## src/rtl/laser_pulse_gen.sv

```systemverilog
// Programmable laser pulse-train generator with a registered drive output, done/cfg_err strobes and sticky abort.
// Define LASER_GEN_SAFETY_ABORT_EN to let safety_fail force a latched FAULT state.
module laser_pulse_gen #(
    parameter int CNT_W = 32,
    parameter int NUM_W = 16
) (
    input  logic             clk,
    input  logic             rstn,
    input  logic             start,
    input  logic             stop,
    input  logic             laser_ready,
    input  logic             safety_fail,
    input  logic [CNT_W-1:0] pulse_width,
    input  logic [CNT_W-1:0] pulse_period,
    input  logic [NUM_W-1:0] pulse_num,
    output logic             laser_pulse_out,
    output logic             busy,
    output logic             done,
    output logic             cfg_err,
    output logic             abort_flag,
    output logic [NUM_W-1:0] pulses_sent
);

    typedef enum logic [1:0] {IDLE, HIGH, LOW, FAULT} state_t;

    state_t           state;
    logic [CNT_W-1:0] counter;
    logic [CNT_W-1:0] width_l;
    logic [CNT_W-1:0] period_l;
    logic [NUM_W-1:0] num_l;
    logic             stop_pending;

    // The drive output follows the HIGH state one cycle late, so the pulse starts the cycle after start is accepted.
    always_ff @(posedge clk or negedge rstn) begin
        if (!rstn) begin
            state           <= IDLE;
            counter         <= '0;
            width_l         <= '0;
            period_l        <= '0;
            num_l           <= '0;
            stop_pending    <= 1'b0;
            laser_pulse_out <= 1'b0;
            busy            <= 1'b0;
            done            <= 1'b0;
            cfg_err         <= 1'b0;
            abort_flag      <= 1'b0;
            pulses_sent     <= '0;
        end else begin
            done            <= 1'b0;
            cfg_err         <= 1'b0;
            laser_pulse_out <= (state == HIGH);
`ifdef LASER_GEN_SAFETY_ABORT_EN
            if (safety_fail) begin
                state           <= FAULT;
                busy            <= 1'b0;
                laser_pulse_out <= 1'b0;
                abort_flag      <= 1'b1;
            end else
`endif
            if ((state == HIGH || state == LOW) && !laser_ready) begin
                state           <= IDLE;
                busy            <= 1'b0;
                laser_pulse_out <= 1'b0;
                abort_flag      <= 1'b1;
            end else begin
                case (state)
                    IDLE: begin
                        if (start) begin
                            if (pulse_width == '0 || pulse_period <= pulse_width || !laser_ready) begin
                                cfg_err <= 1'b1;
                            end else begin
                                width_l      <= pulse_width;
                                period_l     <= pulse_period;
                                num_l        <= pulse_num;
                                abort_flag   <= 1'b0;
                                pulses_sent  <= NUM_W'(1);
                                counter      <= CNT_W'(1);
                                stop_pending <= 1'b0;
                                busy         <= 1'b1;
                                state        <= HIGH;
                            end
                        end
                    end
                    HIGH: begin
                        stop_pending <= stop_pending | stop;
                        counter      <= counter + 1'b1;
                        if (counter == width_l) begin
                            state <= LOW;
                        end
                    end
                    LOW: begin
                        stop_pending <= stop_pending | stop;
                        // A stop request is honoured only here, so a started pulse is never shortened.
                        if (counter == period_l) begin
                            if ((num_l != '0 && pulses_sent == num_l) || stop_pending || stop) begin
                                done  <= 1'b1;
                                busy  <= 1'b0;
                                state <= IDLE;
                            end else begin
                                counter     <= CNT_W'(1);
                                pulses_sent <= pulses_sent + 1'b1;
                                state       <= HIGH;
                            end
                        end else begin
                            counter <= counter + 1'b1;
                        end
                    end
                    FAULT: begin
                        if (!safety_fail && start) begin
                            state <= IDLE;
                        end
                    end
                    default: begin
                        state <= IDLE;
                    end
                endcase
            end
        end
    end

endmodule

```

## config.mk

```make
export PLATFORM = ihp-sg13g2
export DESIGN_NAME = laser_pulse_gen
export DESIGN_NICKNAME = d
export VERILOG_FILES = /design/src/rtl/laser_pulse_gen.sv
export SDC_FILE = /design/constraint.sdc
export NUM_CORES = 1
export LEC_CHECK = 0
export BUFFER_PORTS_ARGS = -buffer_cell sg13g2_buf_2
export CORE_MARGIN = 24
export CORE_UTILIZATION = 59
export DETAILED_ROUTE_END_ITERATION = 10
export GPL_TIMING_DRIVEN = 0
export PLACE_DENSITY_LB_ADDON = 0.15
export SYNTH_ARGS = -nofsm -noshare
export SYNTH_HDL_FRONTEND = slang
export SYNTH_SLANG_ARGS = --single-unit
```

## constraint.sdc

```tcl
create_clock -name clk -period 2.5 [get_ports clk]
set_input_delay 0.25 -clock clk [delete_from_list [all_inputs] [get_ports clk]]
set_output_delay 0.25 -clock clk [all_outputs]
set_load 0.02 [all_outputs]
```

==> metrics.csv, run 1 <==
stage,metric,value,unit
drt,num_vias,6881,
cells_and_area,fin_util,72.06,%
cells_and_area,drive_above_1_share,22.17,%
drt,first_pass_iters,5,
global_routing,antenna_found_initial,0,
synthesis,synth-seq-cells,136,
floorplan,num_tap_cells,0,
worst_setup_path,path_class,reg -> reg,
worst_setup_path,start_kind,flip-flop,
synthesis,synth_commonest_cells,"136 x dfrbpq_1, 104 x xnor2_1, 72 x o21ai_1",
drt,drtAntennaViolNets,0,
sta,post-route-min-period,2.381,ns
clock_network,root_buffer,buf_8,
clock_network,tritoncts,built,
pwr,vdd_drop_max,12450,uV
sta,hold_viol_final,0,
worst_setup_path,end_kind,flip-flop,
status,violations,fanout limit,
drt,routed_via_density,6.720,
run,max-cap-violations,0,
cells_and_area,final_nets,1104,
worst_setup_path,cp_max_fo,8,
drt,wl_per_cell,33.39,um
clock_network,numCtsBuffers,49,
sta,fmaxAchievable,0.4200,GHz
synthesis,synth.distinct_cells,35,
pwr,cellPowerDensity,482.4,nW/um2
floorplan,dieHeight,205.7,um
clock_network,htreeDepth,5,
cells_and_area,syn_to_final_growth,19.81,%
synthesis,yosysTopAreaCell,dfrbpq_1,
synthesis,ys_warn_count,1,
status,status,"finished, violations left",
synthesis,synth_most_common_cell,dfrbpq_1,
synthesis,synth_area_leaders,"dfrbpq_1 45%, xnor2_1 10%, mux2_1 8.0%",
sta,setup_viol_count_final,0,
sta,slew_headroom,85.70,%
clock_network,cts_hold_buf,0,
sta,fin_crit_sh,95.24,%
drt,drcViolationCount,0,
synthesis,syn_nets,894,
placement,place_area,15980,um2
synthesis,seq_area_frac_synth,45.40,%
floorplan,fp-row-count,41,
floorplan,start_util,60.14,%
global_routing,grt_max_degree,17,
sta,tightestPinTransition,0.3586,ns
pwr,fin_total_pwr,8.481,mW
pwr,p_leak,571.3,nW
clock_network,clk_latency,0.38,ns
synthesis,syn-cell-area,14670,um2
clock_network,path_clk_slew,0.03,ns
worst_hold_path,hp-class,in -> reg,
floorplan,coreArea,24400,um2
floorplan,fp.dieW,205.7,um
floorplan,dieArea,42320,um2
cells_and_area,fin_area,17580,um2
global_routing,grt_pass1_wl,51110,um
drt,routed_wl,34190,um
global_routing,grt_pass1_vias,6956,
sta,slew_violations,0,
sta,fin_worst_skew,0.02231,ns
synthesis,netlist_instances,808,
clock_network,clock-sinks,136,
drt,drt_iter0_drc,483,
sta,fin_tns_setup,0,ns
cells_and_area,num_antenna_cells,0,
worst_setup_path,critical_path_required,2.75,ns
global_routing,overflow,0,
floorplan,ios,107,
global_routing,gr-usage-all-layers,10.75,%
sta,hold_ws,0.06843,ns
worst_setup_path,cp.arrival,2.64,ns
placement,port_buffers,105,
placement,place_congestion,0.5269,
synthesis,post_synth.cell_area_avg,18.16,um2
sta,drv_fanout,1,
clock_network,clock_path_buffers,3,
synthesis,synth-main-ff-cell,dfrbpq_1,
synthesis,synth_top_area_share,45.40,%
placement,hpwl,27370,um
[critical path: stages (launching register included)]
cell and delay (ns):
dfrbpq_1 0.17, buf_4 0.12, xnor2_1 0.14, nand4_1 0.23
nor4_2 0.16, buf_2 0.13, nand3_1 0.14, o21ai_1 0.13
buf_2 0.12, nor4_1 0.05, o21ai_1 0.08, buf_8 0.12
buf_1 0.17, buf_8 0.12, buf_1 0.18, or3_1 0.13
a21oi_1 0.06
[routing by layer]
| layer | part of all wire [%] | GRT usage, % | vias up | routed length [um] |
|---|---|---|---|---|
| Metal1 | - | - | 3351 | - |
| Metal3 | 45 | 17.35 | 298 | 15390 |
| Metal2 | 50 | 26.44 | 3228 | 17260 |
| Metal4 | 4.4 | 0.1779 | 4 | 1518 |
| Metal5 | 0.056 | 0 | - | 19 |
[through the flow]
step / worst slack (ns) / cells
floorplan: 0.7190 / 808
global route: -0.04151 / 1024
CTS: 0.03035 / 1018
finish: 0.1189 / 1024
detailed placement: -0.5292 / 961
global placement: 0.2400 / 913
[placed cells by master (no fill, tap or decap), drive strengths merged, types with 15 or more instances in the layout]
master and instances:
a21oi 36, and2 20, buf 275, dfrbpq 136, inv 42, mux2 65, nand2 42, nand2b 18
nand3 18, nand4 35, nor2 18, nor2b 15, nor3 16, nor4 18, o21ai 72, or3 30
xnor2 104, xor2 15
[repair_timing]
item,CTS,global route
setup buffers,0,6
endpoints found under the setup margin,25,59
resized for setup,3,3
pin swaps,2,6
[area by class of cell]
cell class / instances / area, um2
fillers: 1077 / 6819
multi-input cells: 571 / 6742
flip-flops and latches: 136 / 6662
clock buffers: 49 / 1504
repair buffers: 159 / 1359
plain buffers: 67 / 1085
inverters: 34 / 185.1
clock inverters: 8 / 43.55
[sequential cells by signal, summed over array words and instances, names as in the netlist, 2 cells and up]
signal / cells
num_l: 16
state: 2
width_l: 32
counter: 32
period_l: 32
pulses_sent: 16
[path summary, 6_finish.rpt]
kind                                     startpoint                  endpoint  slack [ns]  depth (start not counted)
max                         counter[28]$_DFFE_PN0P_   counter[13]$_DFFE_PN0P_        0.12                         16
min                                    pulse_num[2]      num_l[2]$_DFFE_PN0P_        0.07                          2
max reg2reg                 counter[28]$_DFFE_PN0P_   counter[13]$_DFFE_PN0P_        0.12                         16
min reg2reg                stop_pending$_DFFE_PN0P_  stop_pending$_DFFE_PN0P_        0.29                          2
max in group asynchronous                      rstn   period_l[2]$_DFFE_PN0P_        1.54                          5
min in group asynchronous                      rstn    counter[9]$_DFFE_PN0P_        0.32                          2
[kinds of logic (layout without fill, tap and decap cells)]
group | Yosys count | in the layout | synth area share [%]
muxes | 65 | 65 | 8.037
DFF | 136 | 136 | 45.40
and+or+nand+nor | 262 | 262 | 17.87
xor gates and xnor gates | 119 | 119 | 11.77
buffers and inverters | 101 | 317 | 8.655
AOI/OAI and AO/OA | 125 | 125 | 8.271
[report_power, final]
part	total [mW]	internal (mW)	switching, mW
Clock	2.71	1.90	0.805
Combinational	1.48	0.790	0.694
Sequential	4.29	3.92	0.366
Total	8.48	6.62	1.86
No activity file was read; power rests on OpenSTA's default activity.
==> run 2, diff against run 1 <==
- BUFFER_PORTS_ARGS: -buffer_cell sg13g2_buf_2 -> -buffer_cell sg13g2_buf_4
- SETUP_SLACK_MARGIN: not set -> 0.4
==> run 2 against run 1 <==
  * The flow still finishes with violations (fanout limit)
  * Utilization increased by 5.2 points
  * Hold slack improved by 0.0050 ns
  * Combinational power increased by 7%
  * Non-clock buffer count increased by 37
  * Clock-buffer cell count unchanged
  * Clock power about the same
  * First-iteration DRC count increased by 2.5%
  * Power increased by 1.3%
  * Cell area increased by 7.2%
  * Global-route usage increased by 0.15 points
  * Sequential share of layout area decreased by 2.5 points
  * Critical path type unchanged
  * Largest cell class unchanged
  * Highest routed layer unchanged
==> metrics.csv, run 2 (synthesis results as in run 1) <==
stage,metric,value,unit,change
status,status,"finished, violations left",,
status,violations,fanout limit,,
clock_network,numCtsBuffers,49,,unchanged
drt,drcViolationCount,0,,unchanged
global_routing,grt_max_degree,17,,unchanged
run,max-cap-violations,0,,unchanged
sta,fin_worst_skew,0.009622,ns,-0.01269 ns
cells_and_area,layout_common_cells,"134 x dfrbpq_1, 117 x buf_4, 104 x xnor2_1",,
worst_setup_path,start_kind,flip-flop,,
drt,routed_via_density,6.701,,-0.28%
floorplan,fp-row-count,41,,unchanged
cells_and_area,final_nets,1141,,+3.4%
sta,tightestPinTransition,0.3090,ns,-0.04955 ns
sta,fin_crit_sh,90.58,%,-4.7 points
sta,slew_headroom,87.68,%,+2.0 points
clock_network,clk_latency,0.37,ns,about the same
pwr,cellPowerDensity,455.6,nW/um2,-5.5%
sta,fin_tns_setup,0,ns,unchanged
clock_network,htreeDepth,5,,unchanged
worst_hold_path,hp-class,in -> reg,,
global_routing,gr-usage-all-layers,10.90,%,+0.15 points
worst_setup_path,critical_path_required,2.74,ns,about the same
cells_and_area,fill_cells,924,,-14%
cells_and_area,num_antenna_cells,0,,unchanged
drt,num_vias,7110,,+3.3%
global_routing,use_metal2,26.44,%,unchanged
clock_network,clock-sinks,136,,unchanged
drt,drtAntennaViolNets,0,,unchanged
drt,first_pass_iters,5,,unchanged
worst_setup_path,cp.arrival,2.50,ns,-0.14 ns
pwr,p_leak,537.4,nW,-5.9%
floorplan,ios,107,,unchanged
sta,post-route-min-period,2.265,ns,-0.1166 ns
sta,hold_viol_final,0,,unchanged
sta,slew_violations,0,,unchanged
worst_setup_path,cp_max_fo,6,,-2
global_routing,antenna_found_initial,0,,unchanged
cells_and_area,syn_to_final_growth,28.45,%,
clock_network,root_buffer,buf_8,,
pwr,fin_total_pwr,8.588,mW,+1.3%
floorplan,fp.dieW,205.7,um,unchanged
cells_and_area,drive_above_1_share,24.60,%,+2.4 points
cells_and_area,fin_util,77.25,%,+5.2 points
drt,drt_iter0_drc,495,,+2.5%
placement,hpwl,27210,um,-0.59%
placement,place_congestion,0.5293,,+0.46%
sta,rsz0062_at_grt,yes,,
sta,fmaxAchievable,0.4416,GHz,+5.1%
floorplan,dieArea,42320,um2,unchanged
drt,wl_per_cell,33.84,um,+1.3%
floorplan,coreArea,24400,um2,unchanged
floorplan,start_util,60.14,%,unchanged
global_routing,use_metal4,0.3035,%,+0.13 points
clock_network,cts_hold_buf,0,,unchanged
clock_network,tritoncts,built,,
global_routing,overflow,0,,unchanged
cells_and_area,layout_commonest_cell,dfrbpq_1,,
worst_setup_path,path_class,reg -> reg,,
cells_and_area,multi_input_area,6819,um2,+1.1%
placement,port_buffers,105,,unchanged
sta,drv_fanout,1,,unchanged
sta,setup_viol_count_final,0,,unchanged
worst_setup_path,end_kind,flip-flop,,
cells_and_area,largestRegisters,"counter: 32 flops, period_l: 32 flops, width_l: 32 flops",,
floorplan,num_tap_cells,0,,unchanged
global_routing,grt-busiest-layer,Metal2,,
drt,routed_wl,35900,um,+5.0%
cells_and_area,seq_area,6666,um2,about the same
clock_network,clock_path_buffers,3,,unchanged
pwr,vdd_drop_max,8536,uV,-31%
clock_network,path_clk_slew,0.03,ns,about the same
global_routing,grt_use_metal3,17.78,%,+0.43 points
global_routing,grt_pass1_wl,52070,um,+1.9%
global_routing,grt_pass1_vias,7149,,+2.8%
floorplan,dieHeight,205.7,um,unchanged
==> run 2: cell type report <==
type,instances,area share [%]
multi-input cells,571,36.17
flip-flops and latches,136,35.36
repair buffers,196,13.01
clock buffers,49,7.980
plain buffers,67,6.247
inverters,34,0.9914
clock inverters,8,0.2310
==> run 2: final timing paths <==
check                                         start                        to  slack (ns)  cells past startpoint
max in group asynchronous                      rstn    counter[6]$_DFFE_PN0P_        1.32                      6
min reg2reg                stop_pending$_DFFE_PN0P_  stop_pending$_DFFE_PN0P_        0.28                      2
min                                    pulse_num[5]      num_l[5]$_DFFE_PN0P_        0.07                      2
max reg2reg                 counter[27]$_DFFE_PN0P_      state[1]$_DFFE_PN0P_        0.24                     22
max                         counter[27]$_DFFE_PN0P_      state[1]$_DFFE_PN0P_        0.24                     22
min in group asynchronous                      rstn   width_l[28]$_DFFE_PN0P_        0.42                      3
==> run 2: what timing repair did <==
action	in CTS	in global routing
setup buffers	24	18
pin swaps	14	31
setup endpoints to repair	109	105
gates resized for setup	25	43
==> run 2: per-layer routing <==
metal / vias to the layer above / wire [um] / share of wire, %
Metal5: - / 10 / 0.028
Metal4: 3 / 2020 / 5.6
Metal3: 295 / 15890 / 44
Metal2: 3387 / 17980 / 50
Metal1: 3425 / - / -
==> run 2: where the power goes <==
| group | switching (mW) | internal, mW |
|---|---|---|
| Clock | 0.808 | 1.90 |
| Sequential | 0.379 | 3.92 |
| Combinational | 0.717 | 0.859 |
| Total | 1.90 | 6.68 |
==> run 2: per-stage QoR <==
step           cells  area, um2  setup WS [ns]  hold slack, ns
2_1_floorplan    808      14670         0.7190          0.2622
3_3_place_gp     913      16200         0.2567          0.2737
3_5_place_dp     962      16550        -0.4458          0.2772
4_1_cts         1043      18410         0.3997         0.04753
5_1_grt         1061      18850         0.1370         0.04254
6_report        1061      18850         0.2355         0.07342
==> run 2: worst max-delay path, cell delays in order (launching register included) <==
cell and delay (ns):
dfrbpq_1 0.18, buf_8 0.09, xnor2_1 0.10, nand4_1 0.25, nor4_2 0.22, and2_1 0.15, buf_1 0.07, buf_1 0.07
buf_1 0.06, buf_1 0.06, buf_1 0.07, buf_1 0.07, buf_1 0.07, buf_1 0.07, buf_1 0.07, buf_1 0.06
buf_1 0.06, buf_1 0.06, buf_1 0.07, buf_2 0.08, nor3_2 0.03, o21ai_1 0.10, o21ai_1 0.06
